==> src/rtl/next_pc_unit.sv <==
// next_pc_unit: fetch program-counter register and next-PC selection.
// Sequential, taken-branch and jump targets are chosen here; a jump parks the
// unit in WAIT until the jump-target stage has produced jump_addr.
// Optional build macro NEXT_PC_ALIGN_CHECK_EN: adds the registered
// 'misaligned' output and forces loaded targets to word alignment.
module next_pc_unit #(
  parameter logic [31:0] RESET_PC     = 32'h0000_0000,
  parameter int unsigned JUMP_LATENCY = 2
) (
  input  logic               clk,
  input  logic               rst,
  input  logic               stall,
  input  logic               is_jump,
  input  logic               is_branch,
  input  logic               branch_taken,
  input  logic signed [31:0] branch_offset,
  input  logic [31:0]        jump_addr,
  output logic [31:0]        pc,
  output logic [3:0]         pc_upper,
  output logic               fetch_valid,
  output logic               jump_busy
`ifdef NEXT_PC_ALIGN_CHECK_EN
  ,
  output logic               misaligned
`endif
);

  typedef enum logic [0:0] {
    S_FETCH = 1'b0,
    S_WAIT  = 1'b1
  } state_t;

  // Counter preload: the load happens on the edge where the counter reads 0,
  // so JUMP_LATENCY-1 decrements plus the load edge give JUMP_LATENCY edges.
  localparam logic [2:0] WAIT_INIT = 3'(JUMP_LATENCY - 1);

  state_t      state, state_n;
  logic [2:0]  cnt, cnt_n;
  logic [31:0] pc_n;
  logic        fv_n;
  logic        busy_n;
  logic [31:0] pc_plus4;
  logic [31:0] br_tgt;

  // Sequential successor; all PC arithmetic wraps modulo 2^32.
  function automatic logic [31:0] seq_target(input logic [31:0] base);
    return base + 32'd4;
  endfunction

  // Taken-branch target: word offset scaled to bytes, top two offset bits
  // fall off the shift without any overflow indication.
  function automatic logic [31:0] branch_target(input logic [31:0]        base,
                                                input logic signed [31:0] off);
    logic signed [31:0] off_bytes;
    off_bytes = off <<< 2;
    return base + 32'd4 + $unsigned(off_bytes);
  endfunction

  // Address actually loaded into pc for a jump/branch target.
  function automatic logic [31:0] load_addr(input logic [31:0] tgt);
`ifdef NEXT_PC_ALIGN_CHECK_EN
    return {tgt[31:2], 2'b00};
`else
    return tgt;
`endif
  endfunction

  assign pc_plus4 = seq_target(pc);
  assign pc_upper = pc_plus4[31:28];
  assign br_tgt   = branch_target(pc, branch_offset);

`ifdef NEXT_PC_ALIGN_CHECK_EN
  logic mis_n;
`endif

  // Next-state, next-PC and status selection.
  always_comb begin
    state_n = state;
    cnt_n   = cnt;
    pc_n    = pc;
    fv_n    = fetch_valid;
    busy_n  = jump_busy;
`ifdef NEXT_PC_ALIGN_CHECK_EN
    mis_n   = 1'b0;
`endif
    case (state)
      S_FETCH: begin
        if (!fetch_valid) begin
          fv_n = 1'b1;
        end else if (stall) begin
          pc_n = pc;
        end else if (is_jump) begin
          state_n = S_WAIT;
          cnt_n   = WAIT_INIT;
          fv_n    = 1'b0;
          busy_n  = 1'b1;
        end else if (is_branch && branch_taken) begin
          pc_n = load_addr(br_tgt);
`ifdef NEXT_PC_ALIGN_CHECK_EN
          mis_n = |br_tgt[1:0];
`endif
        end else begin
          pc_n = pc_plus4;
        end
      end
      S_WAIT: begin
        if (cnt != 3'd0) begin
          cnt_n = cnt - 3'd1;
        end else begin
          pc_n    = load_addr(jump_addr);
          state_n = S_FETCH;
          fv_n    = 1'b1;
          busy_n  = 1'b0;
`ifdef NEXT_PC_ALIGN_CHECK_EN
          mis_n   = |jump_addr[1:0];
`endif
        end
      end
      default: begin
        state_n = S_FETCH;
      end
    endcase
  end

  // State, counter, PC and status registers; reset abandons any pending jump.
  always_ff @(posedge clk) begin
    if (rst) begin
      state       <= S_FETCH;
      cnt         <= 3'd0;
      pc          <= RESET_PC;
      fetch_valid <= 1'b0;
      jump_busy   <= 1'b0;
`ifdef NEXT_PC_ALIGN_CHECK_EN
      misaligned  <= 1'b0;
`endif
    end else begin
      state       <= state_n;
      cnt         <= cnt_n;
      pc          <= pc_n;
      fetch_valid <= fv_n;
      jump_busy   <= busy_n;
`ifdef NEXT_PC_ALIGN_CHECK_EN
      misaligned  <= mis_n;
`endif
    end
  end

endmodule

==> config.mk <==
export PLATFORM = ihp-sg13g2
export DESIGN_NAME = next_pc_unit
export DESIGN_NICKNAME = d
export VERILOG_FILES = /design/src/rtl/next_pc_unit.sv
export SDC_FILE = /design/constraint.sdc
export NUM_CORES = 1
export LEC_CHECK = 0
export BUFFER_PORTS_ARGS = -buffer_cell sg13g2_buf_4
export CORE_MARGIN = 20
export CORE_UTILIZATION = 60
export DETAILED_ROUTE_END_ITERATION = 10
export GPL_TIMING_DRIVEN = 0
export PLACE_DENSITY = 0.95
export SLEW_MARGIN = 40
export SYNTH_ARGS = -nofsm -noshare
export SYNTH_HDL_FRONTEND = slang
export SYNTH_SLANG_ARGS = --single-unit
export TNS_END_PERCENT = 100
==> constraint.sdc <==
create_clock -name clk -period 4.4 [get_ports clk]
set_clock_uncertainty 0.1 [all_clocks]
set_input_delay 0.22 -clock clk [delete_from_list [all_inputs] [get_ports clk]]
set_output_delay 0.22 -clock clk [all_outputs]
set_load 0.005 [all_outputs]
==> summary.txt, run 1 <==
GRT
  – GRT Residual Overflow: 0
  – Tot GR Track Use: 12.7%
  – Pin count of the biggest net entering global routing: 9
  – First-pass GRT wire length: around 41 mm
  – Antenna violations before repair: 0
  – Vias in the first global route: 6205

Synth
  – Yosys reg bits: 38
  – Post-synth top area cell: dfrbpq_1
  – Top_reg_cell synth: dfrbpq_1
  – Synth area leaders: dfrbpq_1 (19%), xnor2_1 (9.5%), o21ai_1 (8.0%)
  – Synthesized area per cell: ~12 µm²
  – Sequential area share after synthesis: 19.1%
  – Synth warn: 1
  – Synth top area share: around a fifth
  – Post-synthesis cell type count: 41
  – Post-synthesis cell count: 835
  – Mapped Area: 0.00975 mm²

Layout
  – Most frequent cells in the layout: buf_4 (106), buf_1 (99), nand2_1 (94)
  – Ratio of cells with drive above 1 in the final layout: roughly 14%
  – Commonest non-fill, non-tap cell in the layout: buf_4
  – Number of diodes: 0
  – Area Overhead vs Synth: 20.7%
  – Fin nets: between 1000 and 1500

Setup path
  – Arr. time, crit path: 3.90 ns
  – CP Buf/Inv Count: 6
  – Crit path from: pc[4]
  – CP Cell Sequence: buf_16, buf_1, and4_1, buf_8, nand4_1, nor2_1, buf_2, buf_1, nand2_1, a221oi_1, buf_1, o21ai_1, and3_1, nor4_1, a221oi_1, a22oi_1, o21ai_1, o21ai_1, nand2_2, o21ai_1, nand2_1, a21oi_1, mux4_1, nor4_1
  – Required time worst endpoint: between 4 and 5 ns
  – WS Path Type: flip-flop to flip-flop
  – R2R Path Start: pc[4]
  – CP most frequent cell: o21ai_1
  – Slowest CP cell: dfrbpq_1
  – Setup crit end kind: flip-flop
  – Crit path max-delay family: simple AND/OR/NAND/NOR gates
  – Worst path max stage delay: 0.23 ns
  – Startpoint class of the critical path: flip-flop
  – Crit Path Max Fanout: 8

Power
  – Net Sw Frac: 27.0%
  – Leakage dissipation: 335 nW
  – Pwr per Cell Area: slightly below 80 mW/mm²
  – Switching Power: 253 µW
  – Peak supply drop: 0.00206 V
  – Internal power: 683 µW
  – Sequential share of power: 52.7%
  – Combinational share of power: 28.9%
  – Clk pwr share: 18.4%

Clocking
  – Post_cts resized: 0
  – Clk sinks: 38
  – H-tree level count: 3
  – Largest buffer count on any clock path: 2
  – Clock transition at path regs: 0.05 ns
  – CTS root buf: buf_4
  – CTS tree: built
  – Hold buffers post-CTS: 0
  – Post-CTS Setup Inserts: 0
  – Total CTS buffers: 9
  – Worst-Skew Late Latency: between 0.2 and 0.25 ns

Timing
  – Fin crit share: 89.1%
  – Final hold violation count: 0
  – RSZ-0062 raised after global routing: no
  – Max-slew headroom: around 85%
  – Setup TNS: 0 ns
  – Tmin final: 3.92 ns
  – Worst hold slack: between 0.07 and 0.08 ns
  – Max Slew Vio Count: 0
  – Worst Tran Pin Value: 0.381 ns
  – Count of final setup violators: 0
  – Max-fanout violation count: 0
  – FMAX: between 0.2 and 0.3 GHz

Floorplanning
  – Starting Density: 61.5%
  – Die W: 168 µm
  – Core area: 0.0159 mm²
  – DIE AREA: 0.0281 mm²
  – Well Taps: 0
  – Die Height: 168 µm
  – # rows: 33
  – Top Ports: 108

Place
  – Post-DP HPWL: about 21 mm
  – Port Buffer Count: 85
  – Gpl congestion: 0.577

Routing
  – DRC Markers: 0
  – DR vias/cell: ~6.5
  – Routed wire per std cell: 25.9 µm
  – Total wire length: 26.4 mm
  – Iter 0 DRT Violations: 722
  – Via Count: 6626
  – First-pass iteration count of the detailed router: 5
  – Antenna Nets Post-Route: 0

Flow run
  – Max Cap Violations: 0

Min path
  – Hold path start: jump_addr[1]
  – Hold WC Path Type: input pin to flip-flop

Status
  – Status: finished, final reports clean
## path summary, 6_finish.rpt
| kind | cells after the start | slack (ns) | endpoint |
|---|---|---|---|
| worst max-delay path | 24 | 0.48 | pc[31] |
| worst min-delay path | 3 | 0.07 | pc[1] |
| worst max register to register | 24 | 0.48 | pc[31] |
| worst min register to register | 2 | 0.22 | pc[1] |
## power groups by stage
stage                     registers [mW]  clock network [mW]  logic, mW
after floorplan                    0.497                   0      0.169
after global routing               0.495               0.185      0.295
after CTS                          0.494               0.172      0.265
after detailed placement           0.500                   0      0.263
after global placement             0.499                   0      0.246
final                              0.494               0.172      0.270
## metrics by stage
| stage | worst slack, ns | cells | util [%] | cell area, µm² | total power, mW |
|---|---|---|---|---|---|
| after floorplan | 1.32 | 872 | - | 10000 | 0.666 |
| after global placement | 0.974 | 957 | 70.9 | 11300 | 0.745 |
| after detailed placement | 0.606 | 1009 | 73.3 | 11600 | 0.763 |
| after global routing | 0.197 | 1020 | 74.2 | 11800 | 0.974 |
| final | 0.481 | 1020 | 74.2 | 11800 | 0.936 |
| after CTS | 0.559 | 1020 | 74.2 | 11800 | 0.930 |
## worst reg2reg max path, stage delays in order, from the launching register on
cell,delay (ns)
dfrbpq_1,0.23
buf_16,0.10
buf_1,0.15
and4_1,0.21
buf_8,0.09
nand4_1,0.23
nor2_1,0.19
buf_2,0.14
buf_1,0.19
nand2_1,0.23
a221oi_1,0.20
buf_1,0.17
o21ai_1,0.08
and3_1,0.11
nor4_1,0.19
a221oi_1,0.08
a22oi_1,0.16
o21ai_1,0.14
o21ai_1,0.08
nand2_2,0.10
o21ai_1,0.15
nand2_1,0.08
a21oi_1,0.10
mux4_1,0.15
nor4_1,0.13
## cell families after synthesis
group | Yosys count | synth area share (%)
mux | 3 | 0.763
compound gates | 222 | 23.3
other cells | 1 | 0.0744
xor+xnor | 79 | 11.8
flops | 38 | 19.1
simple gates | 359 | 32.5
buf+inv | 133 | 12.6
## metal layers
metal / GRT usage, % / wire length, µm / vias to the layer above
Metal2: 32.9 / 12200 / 2938
Metal3: 18.5 / 11300 / 452
Metal4: 1.18 / 2800 / 14
Metal1: - / - / 3222
Metal5: 0 / 79 / -
## cell type report
| class | count | area (µm²) |
|---|---|---|
| buffer | 81 | 940 |
| clock buffer | 9 | 131 |
| clock inverter | 2 | 10.9 |
| fill | 761 | 4090 |
| inverter | 52 | 285 |
| multi-input combinational | 663 | 6660 |
| sequential | 38 | 1860 |
| tie | 38 | 276 |
| timing repair buffer | 137 | 1610 |
## registers in the layout, indices dropped and copies added (netlist names)
signal       flops
pc              32
cnt              3
state            1
jump_busy        1
fetch_valid      1
## cell usage after synthesis (5+ instances only)
library cell	number
a21o_1	19
a21oi_1	66
a221oi_1	26
a22oi_1	25
and2_1	24
and3_1	6
and4_1	5
buf_1	47
buf_2	8
buf_4	12
buf_8	13
dfrbpq_1	38
inv_1	51
nand2_1	94
nand2b_1	12
nand3_1	25
nand3b_1	5
nand4_1	9
nor2_1	78
nor2b_1	6
nor3_1	48
nor4_1	9
o21ai_1	86
or2_1	16
xnor2_1	64
xor2_1	15
(Power assumes the default switching activity.)
==> run 2, diff against run 1 <==
--- a/config.mk
+++ b/config.mk
@@ -8,4 +8,6 @@
 export BUFFER_PORTS_ARGS = -buffer_cell sg13g2_buf_4
+export CELL_PAD_IN_SITES_DETAIL_PLACEMENT = 0
+export CELL_PAD_IN_SITES_GLOBAL_PLACEMENT = 1
 export CORE_MARGIN = 20
-export CORE_UTILIZATION = 60
+export CORE_UTILIZATION = 44
 export DETAILED_ROUTE_END_ITERATION = 10
--- a/constraint.sdc
+++ b/constraint.sdc
@@ -4,2 +4,2 @@
 set_output_delay 0.22 -clock clk [all_outputs]
-set_load 0.005 [all_outputs]
+set_load 0.05 [all_outputs]
==> run 2 against run 1 <==
  * Setup slack gained 0.011 ns
  * Die area is 27% higher
  * Critical path type unchanged
  * Critical path depth unchanged
  * Clock power up 49%
  * Sequential cell count stayed put
  * Sequential share of layout area shrank 0.11 points
  * Critical endpoint unchanged
  * Largest cell class unchanged
==> summary.txt, run 2 (same netlist as run 1, synthesis figures left out) <==
Layout
  – Area Overhead vs Synth: 21.6%
  – Finished Core Util: 55.7%
  – Largest regs: pc: 32 flops, cnt: 3 flops
  – Number of diodes: 0
  – Max reg flops: 32
  – Commonest non-fill, non-tap cell in the layout: buf_1
  – Final Cell Area: about 0.012 mm²
  – Non-Filler Instances: slightly above 1000
  – Largest Register: pc
  – Most frequent cells in the layout: buf_1 (99), buf_4 (97), nand2_1 (94)
  – Ratio of cells with drive above 1 in the final layout: 14.3%
  – Fin nets: 1090

Timing
  – FMAX: 0.256 GHz
  – Max-slew headroom: approximately 86%
  – Max Slew Vio Count: 0
  – RSZ-0062 raised after global routing: no
  – Worst Tran Pin Value: 0.356 ns
  – Final worst slack: 0.491 ns
  – Worst hold slack: 0.120 ns
  – Count of final setup violators: 0
  – Fin crit share: 88.8%
  – Tmin final: 3.91 ns
  – Setup TNS: 0 ns
  – Final hold violation count: 0
  – Max-fanout violation count: 0

Clocking
  – Hold buffers post-CTS: 0
  – Total CTS buffers: 9
  – CTS tree: built
  – Clock transition at path regs: 0.03 ns
  – H-tree level count: 3
  – CTS root buf: buf_8
  – Worst-Skew Late Latency: approximately 0.17 ns
  – Post_cts resized: 0
  – Clk sinks: 38
  – Largest buffer count on any clock path: 2
  – Post-CTS Setup Inserts: 0

Place
  – Dpl ws: 0.534 ns
  – Port Buffer Count: 85
  – Dpl cells: 1009
  – Post-DP HPWL: 21.9 mm
  – Gpl congestion: 0.562
  – Post-Place Cell Area: 0.0116 mm²

Status
  – Status: finished, final reports clean

Setup path
  – Arr. time, crit path: 3.84 ns
  – Required time worst endpoint: 4.33 ns
  – R2R Path Start: pc[4]
  – Startpoint class of the critical path: flip-flop
  – Crit Path Max Fanout: 8
  – R2r setup slk: 0.49 ns
  – Setup crit end kind: flip-flop
  – Worst R2R End: pc[31]
  – WS Path Type: flip-flop to flip-flop
  – Worst reg-to-reg path cell count: 24

Floorplanning
  – Core area: 0.0213 mm²
  – Die W: 189 µm
  – Starting Density: 45.8%
  – DIE AREA: between 0.03 and 0.04 mm²
  – Well Taps: 0
  – # rows: 38
  – Die Height: 189 µm
  – Top Ports: 108

Routing
  – Antenna Nets Post-Route: 0
  – Via Count: about 6300
  – Total wire length: 26.7 mm
  – First-pass iteration count of the detailed router: 5
  – DRC Markers: 0
  – Routed wire per std cell: 26.1 µm
  – Iter 0 DRT Violations: 407
  – DR vias/cell: 6.20

Min path
  – Hold depth: 3
  – Hold Path Sink: pc[0]
  – Hold path start: jump_addr[0]
  – Hold WC Path Type: input pin to flip-flop

Power
  – Design Power: 1.05 mW
  – Leakage dissipation: 646 nW
  – Pwr per Cell Area: about 88 mW/mm²
  – Peak supply drop: 0.00183 V

GRT
  – Pin count of the biggest net entering global routing: 9
  – Antenna violations before repair: 0
  – Tot GR Track Use: 9.88%
  – Vias in the first global route: 6205
  – First-pass GRT wire length: 41.3 mm
  – GRT Residual Overflow: 0

Flow run
  – Max Cap Violations: 0
[run 2: how the worst max path moves through the flow]
stage,startpoint,end,slack [ns]
6_report,pc[4],pc[31],0.49
5_1_grt,pc[4],pc[31],0.21
4_1_cts,pc[4],pc[31],0.50
3_5_place_dp,pc[4],pc[31],0.53
3_3_place_gp,pc[5],pc[31],0.84
2_1_floorplan,pc[4],pc[31],0.78
[run 2: routing by layer]
metal   routed length (µm)  global-route usage, %  up-vias
Metal5                 108                      0        -
Metal4                 968                      0       15
Metal3               12400                   16.6      188
Metal2               13200                   23.7     2892
Metal1                   -                      -     3224
[run 2: area by class of cell]
cell class	count	area, µm²
Multi-Input combinational cell	663	6660
Buffer	81	940
Sequential cell	38	1860
Inverter	52	285
Fill cell	1296	9450
Tie cell	38	276
Clock inverter	2	10.9
Timing Repair Buffer	137	1610
Clock buffer	9	212
[run 2: power breakdown]
group / switching, mW / internal [mW]
Sequential: 0.00968 / 0.486
Combinational: 0.170 / 0.123
Clock: 0.104 / 0.152
Total: 0.284 / 0.761
[run 2: critical path, stage by stage (launching register included)]
cell and delay (ns):
dfrbpq_1 0.23, buf_16 0.10, buf_1 0.15, and4_1 0.21, buf_8 0.09, nand4_1 0.30, nor2_1 0.18, buf_2 0.13
buf_1 0.18, nand2_1 0.22, a221oi_1 0.18, buf_1 0.16, o21ai_1 0.08, and3_1 0.11, nor4_1 0.17, a221oi_1 0.07
a22oi_1 0.16, o21ai_1 0.15, o21ai_1 0.08, nand2_2 0.11, o21ai_1 0.16, nand2_1 0.09, a21oi_1 0.11, mux4_1 0.15
nor4_1 0.12
==> run 3, diff against run 2 <==
ABC_AREA = 1   (was unset)
CORE_UTILIZATION = 41   (was 44)
SETUP_SLACK_MARGIN = 0.2   (was unset)
==> run 3 against run 2 <==
  * Synthesized cell count is 23% lower
  * Register-to-register slack better by 0.13 ns
  * Total power is 17% lower
  * Die area is 17% lower
==> summary.txt, run 3 <==
Clocking
  – Clk sinks: 38
  – Total CTS buffers: 9
  – CTS root buf: buf_4
  – Worst-Skew Late Latency: 0.23 ns
  – Clock transition at path regs: 0.05 ns
  – H-tree level count: 3
  – Largest buffer count on any clock path: 2
  – CTS tree: built

Power
  – Leakage dissipation: 518 nW
  – Pwr per Cell Area: 94.3 mW/mm²
  – Design Power: approximately 870 µW
  – Peak supply drop: 0.00178 V

Layout
  – Register area: between 0.0015 and 0.002 mm²
  – Number of diodes: 0
  – Largest Register: pc
  – Final Cell Area: 0.00924 mm²
  – Multi-input gate area: 0.00453 mm²
  – Commonest non-fill, non-tap cell in the layout: nand2_1
  – Area Overhead vs Synth: 29.6%
  – Ratio of cells with drive above 1 in the final layout: 17.8%
  – Fin nets: 894
  – Largest regs: pc: 32 flops, cnt: 3 flops
  – Fillers: 1049
  – Max reg flops: 32
  – Most frequent cells in the layout: nand2_1 (144), buf_4 (118), inv_1 (87)

Timing
  – Max-fanout violation count: 0
  – Setup TNS: 0 ns
  – Worst Tran Pin Value: 0.285 ns
  – Fin crit share: 85.9%
  – Final worst slack: 0.621 ns
  – Count of final setup violators: 0
  – Max Slew Vio Count: 0
  – Tmin final: 3.78 ns
  – Max-slew headroom: between 80% and 90%
  – Final hold violation count: 0
  – RSZ-0062 raised after global routing: no
  – FMAX: 0.265 GHz

GRT
  – Pin count of the biggest net entering global routing: 9
  – Antenna violations before repair: 0
  – Tot GR Track Use: a little under a tenth
  – GRT Residual Overflow: 0
  – First-pass GRT wire length: between 20 and 30 mm
  – Vias in the first global route: 4589

Synth
  – Simple-Gate Fraction of Synth Area: 33.9%
  – Synth warn: 1
  – Top_reg_cell synth: dfrbpq_1
  – Most common cell in the synthesized netlist: nand2_1
  – Post-synth top area cell: dfrbpq_1
  – Post-synthesis mux area share: 0%
  – Post-synthesis compound-gate area fraction: approximately 22%
  – Main combinational cell family by area after synthesis: simple AND/OR/NAND/NOR gates
  – Post-synthesis cell count: 647
  – Synthesized area per cell: ~11 µm²
  – Post-synthesis cell type count: 31
  – Synth top area share: 26.1%
  – Sequential area share after synthesis: between 20% and 30%
  – Mapped Area: 0.00713 mm²
  – Post-synthesis xor/xnor area fraction: 7.32%
  – Yosys reg bits: 38
  – Top post-synthesis cells by count: nand2_1 (144), inv_1 (85), a21oi_1 (78), o21ai_1 (60), nor2_1 (48)
  – Synth area leaders: dfrbpq_1 (26%), nand2_1 (15%), a21oi_1 (9.9%)

Setup path
  – WS Path Type: flip-flop to flip-flop
  – Setup crit end kind: flip-flop
  – Worst reg-to-reg path cell count: 34
  – R2R Path Start: pc[2]
  – Worst path max stage delay: 0.23 ns
  – Worst R2R End: pc[31]
  – Required time worst endpoint: 4.41 ns
  – Crit path from: pc[2]
  – CP most frequent cell: nand2_2
  – Startpoint class of the critical path: flip-flop
  – Crit Path Max Fanout: 6
  – Slowest CP cell: dfrbpq_1
  – CP endpoint: pc[31]
  – Arr. time, crit path: 3.79 ns
  – R2r setup slk: 0.62 ns

Place
  – Post-DP HPWL: about 17 mm
  – Dpl ws: 0.690 ns
  – Post-Place Cell Area: 0.00907 mm²
  – Gpl congestion: 0.542
  – Port Buffer Count: 104

Routing
  – Routed wire per std cell: 23.8 µm
  – Antenna Nets Post-Route: 0
  – Total wire length: 19.6 mm
  – DR vias/cell: 5.54
  – Via Count: roughly 4600
  – First-pass iteration count of the detailed router: 4
  – Iter 0 DRT Violations: 304
  – DRC Markers: 0

Floorplanning
  – Die Height: 172 µm
  – Core area: 0.0169 mm²
  – Die W: 172 µm
  – Well Taps: 0
  – DIE AREA: 0.0296 mm²
  – # rows: 34
  – Starting Density: a little over two fifths
  – Top Ports: 108

Status
  – Status: finished, final reports clean

Min path
  – Hold WC Path Type: input pin to flip-flop

Flow run
  – Max Cap Violations: 0
[run 3: cell types whose count changed after synthesis, sizes merged, moves of 12 or more]
cell    previous run  this run
buf               81        25
nand2             95       155
or2               17         0
nor2              81        55
inv               52        86
nor4              13         1
a21oi             66        79
a22oi             25         2
nor3              52        10
o21ai             86        60
xnor2             64        30
and2              26         6
a221oi            26         3
[run 3: worst min-delay path by stage]
stage,from,to,slack (ns),depth (start not counted)
final,jump_addr[0],pc[0],0.1,3
after global routing,jump_addr[0],pc[0],0.08,3
after detailed placement,pc[0],pc[0],0.18,2
after CTS,rst,pc[10],0.0005,2
after floorplan,cnt[1],cnt[1],0.17,2
after global placement,pc[0],pc[0],0.18,2
[run 3: power by group]
| group | switching [mW] | total (mW) | internal, mW |
|---|---|---|---|
| sequential | 0.00846 | 0.490 | 0.482 |
| combinational | 0.123 | 0.212 | 0.0890 |
| clock | 0.0927 | 0.170 | 0.0766 |
[run 3: worst max-delay path: cells and delay by family (launching register included)]
| family | cells | cell delay [ns] |
|---|---|---|
| buf+inv | 4 | 0.34 |
| compound gates | 2 | 0.18 |
| flops | 1 | 0.23 |
| simple gates | 28 | 2.78 |
[run 3: routing by layer]
metal,wire length [µm],global-route usage [%]
Metal3,8870,14.8
Metal5,0,0
Metal4,667,0.0625
Metal2,10100,22.3
[run 3: metrics by stage]
step	cells	utilization, %	hold WS [ns]
floorplan	684	-	0.172
global placement	788	52.7	0.180
detailed placement	810	53.7	0.184
CTS	821	54.5	0.000515
global route	824	54.7	0.0795
finish	824	54.7	0.0971
[run 3: repair_timing]
action | CTS | global route
hold buffers | 0 | 1
setup endpoints to repair | 0 | 1
hold endpoints to repair | 0 | 2
gates resized for setup | 0 | 0
setup buffers | 0 | 2
[run 3: kinds of logic (layout without fill, tap and decap cells)]
kind of cell | after synthesis | in the layout
compound gates | 164 | 164
xor+xnor | 36 | 36
buf+inv | 112 | 252
flops | 38 | 38
other cells | 1 | 38
simple gates | 296 | 296
[run 3: area by class of cell]
cell class	instances	area share (%)
Buffer	26	2.89
Clock buffer	9	1.41
Clock inverter	2	0.118
Inverter	86	5.08
Multi-Input combinational cell	496	49.0
Sequential cell	38	20.1
Tie cell	38	2.98
Timing Repair Buffer	129	18.4
